## src/rtl/tank_access_scheduler.sv

```systemverilog
// Water tank access scheduler: grants the single tank to one consumer at a
// time (refill, sprinkler, dripper, fertiliser dose, line cleaning), with
// refill priority at critical level, a minimum irrigation dwell and
// round-robin fairness between sprinkler and dripper.
module tank_access_scheduler #(
  parameter int DWELL_TICKS    = 4,
  parameter int CLEAN_TICKS    = 3,
  parameter int CRITICAL_LEVEL = 1,
  parameter int FULL_LEVEL     = 7
) (
  input  logic       clock_i,
  input  logic       reset_i,
  input  logic       tick_i,
  input  logic [2:0] water_level_i,
  input  logic       input_error_i,
  input  logic       splinker_request_i,
  input  logic       dripper_request_i,
  input  logic       fertilise_request_i,
  output logic       filling_o,
  output logic       splinker_o,
  output logic       dripper_o,
  output logic       fertilising_o,
  output logic       cleaning_o,
  output logic [2:0] state_o
);

  // Counter is shared between irrigation dwell and cleaning duration.
  localparam int CNT_MAX_TICKS = (DWELL_TICKS > CLEAN_TICKS) ? DWELL_TICKS : CLEAN_TICKS;
  localparam int CNT_W         = $clog2(CNT_MAX_TICKS + 1);

  localparam logic [CNT_W-1:0] DWELL_CNT  = CNT_W'(DWELL_TICKS);
  localparam logic [CNT_W-1:0] CLEAN_LAST = CNT_W'(CLEAN_TICKS - 1);
  localparam logic [CNT_W-1:0] CNT_MAX    = {CNT_W{1'b1}};
  localparam logic [2:0]       CRIT_LVL   = 3'(CRITICAL_LEVEL);
  localparam logic [2:0]       FULL_LVL   = 3'(FULL_LEVEL);

  typedef enum logic [2:0] {
    ST_IDLE      = 3'b000,
    ST_FILL      = 3'b001,
    ST_SPRINKLE  = 3'b010,
    ST_DRIP      = 3'b011,
    ST_FERTILISE = 3'b100,
    ST_CLEAN     = 3'b101,
    ST_ERROR     = 3'b110
  } state_e;

  state_e           state_q, state_d;
  logic [CNT_W-1:0] cnt_q;
  logic             rr_q;          // 0: sprinkler preferred, 1: dripper preferred
  logic             fert_pend_q;
  logic             filling_q, splinker_q, dripper_q, fertilising_q, cleaning_q;

  logic critical_s;
  logic dwell_met_s;
  logic clean_done_s;
  logic counting_s;
  logic state_change_s;
  logic irrig_state_s;

  assign critical_s     = (water_level_i <= CRIT_LVL);
  assign dwell_met_s    = (cnt_q >= DWELL_CNT);
  // The third tick after entry ends cleaning on that same edge.
  assign clean_done_s   = tick_i && (cnt_q >= CLEAN_LAST);
  assign counting_s     = (state_q == ST_SPRINKLE) || (state_q == ST_DRIP) || (state_q == ST_CLEAN);
  assign irrig_state_s  = (state_q == ST_SPRINKLE) || (state_q == ST_DRIP);
  assign state_change_s = (state_d != state_q);

  // Next-state selection following the per-state priority rules.
  always_comb begin
    state_d = state_q;
    case (state_q)
      ST_IDLE: begin
        if (input_error_i) begin
          state_d = ST_ERROR;
        end else if (critical_s) begin
          state_d = ST_FILL;
        end else if (fert_pend_q) begin
          state_d = ST_FERTILISE;
        end else if (splinker_request_i && dripper_request_i) begin
          state_d = rr_q ? ST_DRIP : ST_SPRINKLE;
        end else if (splinker_request_i) begin
          state_d = ST_SPRINKLE;
        end else if (dripper_request_i) begin
          state_d = ST_DRIP;
        end else begin
          state_d = ST_IDLE;
        end
      end
      ST_FILL: begin
        if (water_level_i == FULL_LVL) begin
          state_d = ST_IDLE;
        end else begin
          state_d = ST_FILL;
        end
      end
      ST_SPRINKLE: begin
        if (input_error_i) begin
          state_d = ST_ERROR;
        end else if (critical_s) begin
          state_d = ST_FILL;
        end else if (!splinker_request_i) begin
          state_d = ST_IDLE;
        end else if (dwell_met_s && dripper_request_i) begin
          state_d = ST_IDLE;
        end else begin
          state_d = ST_SPRINKLE;
        end
      end
      ST_DRIP: begin
        if (input_error_i) begin
          state_d = ST_ERROR;
        end else if (critical_s) begin
          state_d = ST_FILL;
        end else if (!dripper_request_i) begin
          state_d = ST_IDLE;
        end else if (dwell_met_s && splinker_request_i) begin
          state_d = ST_IDLE;
        end else begin
          state_d = ST_DRIP;
        end
      end
      ST_FERTILISE: begin
        if (input_error_i) begin
          state_d = ST_ERROR;
        end else if (critical_s) begin
          state_d = ST_CLEAN;
        end else begin
          state_d = ST_FERTILISE;
        end
      end
      ST_CLEAN: begin
        if (clean_done_s) begin
          state_d = ST_FILL;
        end else begin
          state_d = ST_CLEAN;
        end
      end
      ST_ERROR: begin
        if (!input_error_i) begin
          state_d = ST_IDLE;
        end else begin
          state_d = ST_ERROR;
        end
      end
      default: begin
        state_d = ST_IDLE;
      end
    endcase
  end

  // State, counter, fairness pointer, pending flag and registered grants.
  always_ff @(posedge clock_i or posedge reset_i) begin
    if (reset_i) begin
      state_q       <= ST_IDLE;
      cnt_q         <= '0;
      rr_q          <= 1'b0;
      fert_pend_q   <= 1'b0;
      filling_q     <= 1'b0;
      splinker_q    <= 1'b0;
      dripper_q     <= 1'b0;
      fertilising_q <= 1'b0;
      cleaning_q    <= 1'b0;
    end else begin
      state_q       <= state_d;
      filling_q     <= (state_d == ST_FILL);
      splinker_q    <= (state_d == ST_SPRINKLE);
      dripper_q     <= (state_d == ST_DRIP);
      fertilising_q <= (state_d == ST_FERTILISE);
      cleaning_q    <= (state_d == ST_CLEAN);

      // Clear on any state change takes precedence over a coincident tick.
      if (state_change_s) begin
        cnt_q <= '0;
      end else if (tick_i && counting_s && (cnt_q != CNT_MAX)) begin
        cnt_q <= cnt_q + CNT_W'(1);
      end else begin
        cnt_q <= cnt_q;
      end

      // Any end of an irrigation grant hands preference to the other side.
      if (irrig_state_s && state_change_s) begin
        rr_q <= ~rr_q;
      end else begin
        rr_q <= rr_q;
      end

      // Dose requests arriving while dosing or cleaning are dropped.
      if ((state_d == ST_FERTILISE) && (state_q != ST_FERTILISE)) begin
        fert_pend_q <= 1'b0;
      end else if (fertilise_request_i && (state_q != ST_FERTILISE) && (state_q != ST_CLEAN)) begin
        fert_pend_q <= 1'b1;
      end else begin
        fert_pend_q <= fert_pend_q;
      end
    end
  end

  assign filling_o     = filling_q;
  assign splinker_o    = splinker_q;
  assign dripper_o     = dripper_q;
  assign fertilising_o = fertilising_q;
  assign cleaning_o    = cleaning_q;
  assign state_o       = state_q;

endmodule

```

## config.mk

```make
export PLATFORM = asap7
export DESIGN_NAME = tank_access_scheduler
export DESIGN_NICKNAME = d
export VERILOG_FILES = /design/src/rtl/tank_access_scheduler.sv
export SDC_FILE = /design/constraint.sdc
export NUM_CORES = 1
export LEC_CHECK = 0
export ABC_AREA = 1
export ABC_CLOCK_PERIOD_IN_PS = 340
export BUFFER_PORTS_ARGS = -buffer_cell BUFx2_ASAP7_75t_R
export CAP_MARGIN = 10
export CORE_UTILIZATION = 46
export CORNER = TC
export CTS_CLUSTER_DIAMETER = 25
export DETAILED_ROUTE_END_ITERATION = 8
export MAX_ROUTING_LAYER = M5
export PLACE_DENSITY = 0.68
export REMOVE_ABC_BUFFERS = 1
export SYNTH_ARGS = -nofsm -noshare
export SYNTH_HDL_FRONTEND = slang
export SYNTH_SLANG_ARGS = --single-unit
```

## constraint.sdc

```tcl
# times in ps, capacitances in fF
create_clock -name clock_i -period 340 [get_ports clock_i]
set_input_delay 0 -clock clock_i [delete_from_list [all_inputs] [get_ports clock_i]]
set_output_delay 0 -clock clock_i [all_outputs]
set_load 1 [all_outputs]
```

Yosys cells after proc, flatten, opt, wreduce, memory -nomap -nowiden

Cells that the tools add are included.

Magnitude comparators: 3
Muxes and demuxes: 25
Eq/ne operators: 16
Reductions and logical operators: 15
Bitwise logic cells: 1
$add $sub $neg: 1

Operator list:

| kind                  | number |
|---|---|
| $mux W3               | 9 |
| $pmux W3 S7           | 1 |
| $mux W2               | 10 |
| $eq A3 B3 Y1 const B  | 6 |
| $eq A3 B2 Y1 const B  | 4 |
| $logic_and A1 B1 Y1   | 10 |
| $ne A3 B3 Y1 const B  | 3 |
| $eq A3 B1 Y1 const B  | 2 |
| $mux W1               | 5 |
| $reduce_bool A2 Y1    | 2 |
| $add A3 B1 Y3 const B | 1 |
| $ge A3 B2 Y1 const B  | 1 |
| $ge A3 B3 Y1 const B  | 1 |
| $le A3 B1 Y1 const B  | 1 |
| $logic_not A3 Y1      | 1 |
| $ne A3 B3 Y1          | 1 |
| $logic_or A1 B1 Y1    | 2 |
| $not A1 Y1            | 1 |

Output and inout port bits: 8
Logic and storage cells: 70
Input port bits: 10
Flip-flop bits (word level): 13

Logic depth before layout (Yosys ltp)

Gate-level depths: netlist of run 1.

Depth in word-level cells: 10
Gate-level depth with buffers: 11
Mapped depth without buffers: 10

Worst setup path after synthesis of run 1

Ideal clock, no wire load.

Kind: flip-flop to flip-flop
Start: reg state_q[2], in the netlist state_o[2]
End: reg rr_q
Setup time: 23.4 ps
Buffers on the path: 1
Data required time: 316.6 ps
Data arrival time: 254.0 ps
Period minus slack after synthesis: 277.4 ps
Cell stages (with the launch flop): 10
Path slack: 62.6 ps
Path through: DFFASRHQNx1 -> BUFx12f -> NAND2x1 -> NOR2x1 -> OAI21x1 -> OAI21x1 -> AOI21x1 -> XOR2x2 -> AOI21x1 -> XOR2x1

Word-level cells in the longest chain between the ends: 4
Elaborated cells on any way between the ends: 11
Those cells by class: eq/ne: 7; mux: 1; reduce/logical: 3

Ends and longest elaborated chain:

| what                                       | line | RTL |
|---|---|---|
| start, declared                            | 47   | `state_e state_q, state_d;` |
| start signal, assigned                     | 164  | `state_q <= state_d;` |
| $eq A3 B3 Y1, or another cell as far along | 71   | `case (state_q)` |
| $pmux W3 S7                                | 71   |  |
| $ne A3 B3 Y1                               | 66   | `assign state_change_s = (state_d != state_q);` |
| $logic_and A1 B1 Y1 *                      | 181  | `if (irrig_state_s && state_change_s) begin` |
| end signal, assigned                       | 182  | `rr_q <= ~rr_q;` |
| end signal, assigned                       | 184  | `rr_q <= rr_q;` |
| end, declared                              | 49   | `logic rr_q;` |

Every way passes the cells marked *; elsewhere a longest branch is shown, timed or not.
A chain may end at the register's enable or synchronous reset.

Worst setup path in the final report of run 1

Start: reg state_q[0], in the netlist state_o[0]
End: reg rr_q

Same word-level chain as after synthesis.

==> results.yml, run 1 <==
run_status:
  status: "finished, final reports clean"
detailed_routing:
  viasPerCell: 5.35
  first_pass_iters: 2
  drtAntennaViolNets: 0
  drcViolationCount: 0
  vias: 1017
  drt-initial-drc-count: 11
  wire_per_inst_um: 1.30
  route.final.wire_length_um: 247
synth:
  ys_async_sr_fraction_pct: 100
  synth-main-ff-cell: "DFFASRHQNx1"
  synth_comb_area_leader: "simple AND/OR/NAND/NOR gates"
  synth-compound-area-share_pct: 18.1
  syn_avg_cell_area_um2: 0.134
  yosys.area_share.simple_pct: 30.9
  synthAdderAreaFrac_pct: 0
  netlist_instances: 112
  netlist_area_um2: 15.0
  synth_xor_area_share_pct: 3.41
  synth_cell_type_count: 27
  ys_ff_latch: 13
  synth.yosys.seq_area_share_pct: 32.9
  yosysWarnings: 1
timing:
  slew_headroom_pct: 66.3
  hold_violations: 0
  max_freq_ghz: 3.28
  finClkSkew_ps: 2.84
  post-route-period-util_pct: 89.7
  drv_slew: 0
  tightest_slew_ps: 108
  fin_tns_setup_ps: 0
  rsz0062_at_grt: "no"
  setup_viol: 0
  fin_crit_ps: 305
cts:
  clockBufferDepth: 2
  clk_latency_ps: 41
  cts_resized: 0
  cts.htree.levels: 1
  clock-sinks: 13
  postCtsSetupBuffers: 0
  cts_tree: "built"
  cts_buffers: 3
  cts_root_buf: "BUFx2"
  clkTransAtPathRegs_ps: 24
  ctsHoldBuffers: 5
global_routing:
  grt_overflow: 0
  grt_pass1_wl_um: 436
  grt_pass1_vias: 1002
  grt_max_degree: 14
  grtUsageTotal_pct: 7.52
final_layout:
  mostFrequentLayoutCells: "BUFx2, INVx1, NAND2x1, DFFASRHQNx1, TIEHIx1"
  final_cell_area_um2: 18.2
  drive_gt1_share_pct: 31.3
  nNetsFinal: 161
  insertedDiodeCount: 0
  layout_commonest_cell: "BUFx2"
  area_delta_synth_final_pct: 21.2
placement:
  numPortBuffers: 17
  place_area_um2: 17.5
  gp_congestion: 0.529
  dpl.hpwl_um: 211
floorplan:
  start_util_pct: 48.9
  die_area_um2: 59.4
  die_x_um: 7.71
  io_pins: 18
  rows: 20
  core_um2: 30.6
  die_h_um: 7.71
worst_setup_path:
  required_ps: 364
  crit_fanout: 8
  worstSetupStartpointType: "flop"
  critPathCaptureType: "flop"
  arrival_ps: 329
  path_class: "reg -> reg"
run:
  maxCapViolCount: 0
power:
  pwr_density_cell_nw_per_um2: 15800
  p_leak_nw: 11.8
  ir_drop_uv: 8540
hold_path:
  worstHoldPathType: "in -> reg"
==> stage by stage <==
| stage | util, % | hold WS, ps | setup WS, ps | std cells | power, mW |
|---|---|---|---|---|---|
| final | 59.3 | 2.46 | 35.1 | 190 | 0.287 |
| after global routing | 59.3 | 2.65 | 25.7 | 190 | 0.299 |
| after CTS | 59.3 | 2.63 | 36.1 | 190 | 0.288 |
| after floorplan | - | 5.61 | 26.5 | 121 | 0.227 |
| after detailed placement | 57.1 | 28.8 | 37.3 | 181 | 0.261 |
| after global placement | 57.1 | 28.1 | 43.9 | 181 | 0.260 |
==> routing by layer <==
layer  routed length (um)  vias up  GRT usage [%]
M5                      8        0           1.22
M2                     88      546           11.2
M3                    131       55           13.2
M4                     18       11           2.24
M1                      -      405              -
M7                      0        -              -
M6                      0        0              -
==> critical path: stages, from the launching register on <==
cell         delay [ps]
DFFASRHQNx1          95
INVx6                25
NOR2x1               28
OAI21x1              15
OAI21x1              15
AOI21x1              29
XOR2x2               38
AOI21x1              16
XOR2x1               23
==> final timing paths <==
kind	start	endpoint	slack, ps	cells after the start
max reg2reg	state_o[0]	rr_q	35	8
max in group asynchronous	reset_i	state_o[0]	302	4
min reg2reg	cnt_q[0]	cnt_q[0]	65	1
min	tick_i	cnt_q[0]	2	4
min in group asynchronous	reset_i	cnt_q[0]	13	4
max	state_o[0]	rr_q	35	8
==> power breakdown <==
part | switching, mW | leakage [nW] | internal, mW
logic | 0.118 | 9.50 | 0.0724
clock network | 0.0143 | 0.273 | 0.0119
registers | 0.0126 | 2.06 | 0.0577
total | 0.145 | 11.8 | 0.142
==> cells in the mapped netlist, types with 3 or more instances <==
master,number,area share (%)
NAND2x2,3,2.9
AOI21x1,7,5.5
INVx1,20,5.8
AO21x1,3,1.8
NOR2x1,9,5.3
NAND3x1,4,4.3
AND3x1,5,2.9
AND2x2,3,1.8
NAND2x1,13,7.6
OAI21x1,8,6.2
DFFASRHQNx1,13,33
==> area by class of cell <==
cell class / count / area (um^2)
Clock buffer: 4 / 0.292
Tie cell: 13 / 0.569
Inverter: 26 / 1.49
Fill cell: 191 / 12.5
Sequential cell: 13 / 4.93
Multi-Input combinational cell: 69 / 7.84
Timing Repair Buffer: 25 / 1.87
Tap cell: 40 / 1.17
==> cells by family (layout without fill, tap and decap cells) <==
kind of cell	count (synthesis)	after routing
XOR/XNOR	3	3
other	1	13
AND/OR/NAND/NOR	43	43
buffers and inverters	29	55
AO/OA/AOI/OAI	23	23
flip-flops	13	13
Note: power is estimated with default switching activity, not from simulation.
==> inputs of run 2 (changes only) <==
- CORE_UTILIZATION: 46 -> 56
- MAX_ROUTING_LAYER: M5 -> not set
- PLACE_DENSITY: 0.68 -> 0.8
==> results.yml, run 2 (synthesized netlist as in run 1, its figures left out) <==
run_status:
  status: "finished, final reports clean"
floorplan:
  core_um2: 24.9
  die_x_um: 7.17
  start_util_pct: 60.1
  die_h_um: 7.17
  rows: 18
  io_pins: 18
  die_area_um2: 51.4
timing:
  hold_violations: 0
  fin_ws_ps: 30.1
  rsz0062_at_grt: "no"
  finClkSkew_ps: 3.14
  tightest_slew_ps: 113
  setup_viol: 0
  drv_slew: 0
  slew_headroom_pct: 64.7
  post-route-period-util_pct: 91.2
  fin_crit_ps: 310
  fin_tns_setup_ps: 0
  max_freq_ghz: 3.23
power:
  comb_power_share_pct: 66.0
  p_leak_nw: 11.8
  power.internal_uw: 142
  p_clk_share_pct: 9.3
  p_sw_uw: 148
  switching_share_pct: 51.0
  seqPwrFrac_pct: 24.7
  ir_drop_uv: 5960
  pwr_density_cell_nw_per_um2: 16100
final_layout:
  area_delta_synth_final_pct: 20.4
  final_cell_area_um2: 18.0
  multi_input_area_um2: 7.84
  utilization_pct: 72.3
  register_area_um2: 4.93
  layout_commonest_cell: "BUFx2"
  nNetsFinal: 161
  stdcell_count: 186
  fillCellCount: 140
  insertedDiodeCount: 0
  mostFrequentLayoutCells: "BUFx2, INVx1, NAND2x1, DFFASRHQNx1, TIEHIx1"
  drive_gt1_share_pct: 31.3
cts:
  cts_root_buf: "BUFx2"
  cts.htree.levels: 1
  cts_buffers: 3
  clock-sinks: 13
  clkTransAtPathRegs_ps: 25
  postCtsSetupBuffers: 0
  clk_latency_ps: 42
  clockBufferDepth: 2
  cts_resized: 0
  cts_tree: "built"
placement:
  gp_congestion: 0.501
  post-place-cells: 177
  numPortBuffers: 17
  pre_cts_slack_ps: 31.8
  dpl.hpwl_um: 221
  place_area_um2: 17.4
detailed_routing:
  vias: 1049
  drt-initial-drc-count: 18
  dr_wl_m3_um: 152
  first_pass_iters: 2
  drtAntennaViolNets: 0
  route.final.wire_length_um: 273
  drcViolationCount: 0
  viasPerCell: 5.64
  wl_m2_um: 87
  wire_per_inst_um: 1.47
  wl_m4_um: 20
global_routing:
  grtUsageTotal_pct: 7.46
  grt_pass1_vias: 1043
  grt_overflow: 0
  grt_max_degree: 14
  grt_pass1_wl_um: 472
run:
  maxCapViolCount: 0
worst_setup_path:
  max_stage_delay_ps: 102
  worst-path-buf-inv: 1
  path_cells: "INVx6 > NOR2x1 > OAI21x1 > OAI21x1 > AOI21x1 > XOR2x2 > AOI21x1 > XOR2x1"
  required_ps: 368
  path_class: "reg -> reg"
  cp_slowest_cell: "DFFASRHQNx1"
  critPathCaptureType: "flop"
  worstSetupStartpointType: "flop"
  crit_fanout: 8
  rr_worst_depth: 8
  critPathTopFamily: "flip-flops"
  cp.depth: 8
  arrival_ps: 337
hold_path:
  whs_path_depth: 4
  worstHoldPathType: "in -> reg"
==> run 2: metal layers <==
layer,GRT usage (%),vias to the layer above,part of all wire (%)
M4,1.90,18,7.3
M1,-,406,-
M3,16.1,56,56
M5,3.04,0,4.8
M6,0,0,0
M2,15.2,569,32
M7,0,-,0
==> run 2: stage by stage <==
step	total power, mW	hold slack [ps]
detailed placement	0.262	28.9
finish	0.290	2.50
floorplan	0.227	5.61
global route	0.302	3.23
CTS	0.291	2.67
global placement	0.259	27.4
==> run 2: worst paths after layout <==
path | start | slack (ps) | end
setup / recovery | state_o[0] | 30 | rr_q
min in group asynchronous | reset_i | 15 | cnt_q[2]
hold / removal | tick_i | 3 | cnt_q[0]
setup reg to reg | state_o[0] | 30 | rr_q
hold reg to reg | cnt_q[0] | 64 | cnt_q[0]
max in group asynchronous | reset_i | 300 | cleaning_o
==> run 2: worst reg2reg max path: stages (launching register included) <==
cell,delay [ps]
DFFASRHQNx1,102
INVx6,27
NOR2x1,29
OAI21x1,15
OAI21x1,15
AOI21x1,29
XOR2x2,39
AOI21x1,17
XOR2x1,23
==> run 2: cell type report <==
type | instances | share of cell area, %
Clock buffer | 4 | 1.62
Tie cell | 13 | 3.15
Sequential cell | 13 | 27.3
Timing Repair Buffer | 25 | 10.3
Tap cell | 36 | 5.82
Inverter | 26 | 8.25
Multi-Input combinational cell | 69 | 43.5
==> run 2: power by group through the flow <==
stage / Clock (mW) / Combinational (mW) / Sequential (mW)
2_1_floorplan: 0 / 0.142 / 0.0857
3_3_place_gp: 0 / 0.187 / 0.0719
3_5_place_dp: 0 / 0.190 / 0.0725
4_1_cts: 0.0272 / 0.192 / 0.0715
5_1_grt: 0.0292 / 0.201 / 0.0724
6_report: 0.0270 / 0.191 / 0.0717
==> run 2: what timing repair did <==
action                                  in CTS  in global routing
endpoints found under the hold margin       15                  0
hold buffers                                 5                  0
endpoints found under the setup margin       0                  0
==> inputs of run 3 (changes only) <==
- CORE_UTILIZATION: 56 -> 58
- CTS_BUF_LIST: not set -> BUFx4_ASAP7_75t_R BUFx8_ASAP7_75t_R
- PLACE_DENSITY: 0.8 -> 0.82
==> results.yml, run 3 (synthesized netlist as in run 1, its figures left out) <==
timing:
  slew_headroom_pct: 65.4
  max_freq_ghz: 3.28
  hold_violations: 0
  fin_ws_ps: 35.4
  tightest_slew_ps: 111
  fin_tns_setup_ps: 0
  fin_crit_ps: 305
  post-route-period-util_pct: 89.6
  setup_viol: 0
  finClkSkew_ps: 2.48
  rsz0062_at_grt: "no"
  drv_slew: 0
cts:
  clock-sinks: 13
  clockBufferDepth: 2
  ctsHoldBuffers: 6
  cts_buffers: 3
  clkTransAtPathRegs_ps: 18
  cts_resized: 0
  postCtsSetupBuffers: 0
  cts.htree.levels: 1
  clk_latency_ps: 49
  cts_tree: "built"
  cts_root_buf: "BUFx4"
worst_setup_path:
  required_ps: 373
  rr_worst_depth: 8
  path_class: "reg -> reg"
  r2r_slack_ps: 35
  worstSetupStartpointType: "flop"
  critPathTopFamily: "flip-flops"
  arrival_ps: 338
  critPathCaptureType: "flop"
  cp.depth: 8
  crit_fanout: 8
  r2r-end: "rr_q"
  cp_slowest_cell: "DFFASRHQNx1"
  worst-path-buf-inv: 1
  max_stage_delay_ps: 96
  path_cells: "INVx6 > NOR2x1 > OAI21x1 > OAI21x1 > AOI21x1 > XOR2x2 > AOI21x1 > XOR2x1"
  worstReg2RegStart: "state_o[0]"
placement:
  dpl.hpwl_um: 208
  numPortBuffers: 17
  pre_cts_slack_ps: 35.4
  gp_congestion: 0.503
run_status:
  status: "finished, final reports clean"
final_layout:
  fillCellCount: 138
  nNetsFinal: 162
  layout_commonest_cell: "BUFx2"
  area_delta_synth_final_pct: 21.7
  mostFrequentLayoutCells: "BUFx2, INVx1, NAND2x1, DFFASRHQNx1, TIEHIx1"
  insertedDiodeCount: 0
  multi_input_area_um2: 7.84
  register_area_um2: 4.93
  drive_gt1_share_pct: 31.8
floorplan:
  start_util_pct: 61.4
  core_um2: 24.4
  rows: 18
  die_x_um: 7.08
  die_h_um: 7.08
  io_pins: 18
  die_area_um2: 50.1
detailed_routing:
  wl_m2_um: 84
  wl_m4_um: 18
  drcViolationCount: 0
  drt-initial-drc-count: 22
  first_pass_iters: 2
  vias: 1027
  wire_per_inst_um: 1.32
  route.final.wire_length_um: 246
  viasPerCell: 5.49
  dr_wl_m3_um: 132
  drtAntennaViolNets: 0
global_routing:
  grt_max_degree: 14
  grt_pass1_vias: 1015
  grtUsageTotal_pct: 6.71
  grt_pass1_wl_um: 425
  grt_overflow: 0
hold_path:
  min_from: "input_error_i"
  worstHoldEndpoint: "state_o[2]"
  whs_path_depth: 4
  worstHoldPathType: "in -> reg"
power:
  p_leak_nw: 12.1
  pwr_density_cell_nw_per_um2: 16300
  ir_drop_uv: 6740
run:
  maxCapViolCount: 0
==> run 3: stage by stage <==
step	instance area [um^2]	cells	utilization (%)	power [mW]	hold WS [ps]
global route	18.2	187	74.7	0.309	1.96
floorplan	14.8	121	-	0.227	5.61
global placement	17.4	177	71.2	0.259	27.5
detailed placement	17.4	177	71.2	0.262	29.0
CTS	18.2	187	74.7	0.298	1.14
finish	18.2	187	74.7	0.298	2.55
==> run 3: power by group <==
| group | leakage, nW | switching (mW) | internal [mW] |
|---|---|---|---|
| sequential | 2.06 | 0.0130 | 0.0579 |
| clock | 0.477 | 0.0147 | 0.0210 |
| combinational | 9.57 | 0.118 | 0.0726 |
| total | 12.1 | 0.146 | 0.152 |
==> run 3: worst max path at each step <==
stage | startpoint | endpoint | slack (ps)
final | state_o[0] | rr_q | 35
after global routing | state_o[0] | rr_q | 26
after CTS | state_o[0] | rr_q | 36
after detailed placement | state_o[0] | rr_q | 35
after global placement | state_o[0] | rr_q | 45
after floorplan | state_o[1] | rr_q | 26
==> run 3: cell type report <==
class / count / share of cell area (%)
tie: 13 / 3.12
multi-input combinational: 69 / 43.0
clock buffer: 4 / 2.24
timing repair buffer: 26 / 10.6
tap: 36 / 5.76
inverter: 26 / 8.16
sequential: 13 / 27.0
==> run 3: tightest hold or removal path, stage by stage <==
cell     delay, ps
BUFx2           15
BUFx2           19
OAI21x1         16
NAND2x2         13
==> run 3: routing by layer <==
metal  track usage, %  part of all wire [%]
M6                  0                     0
M3               14.2                    54
M4               2.17                   7.3
M2               13.5                    34
M5               2.73                   4.5
M7                  0                     0
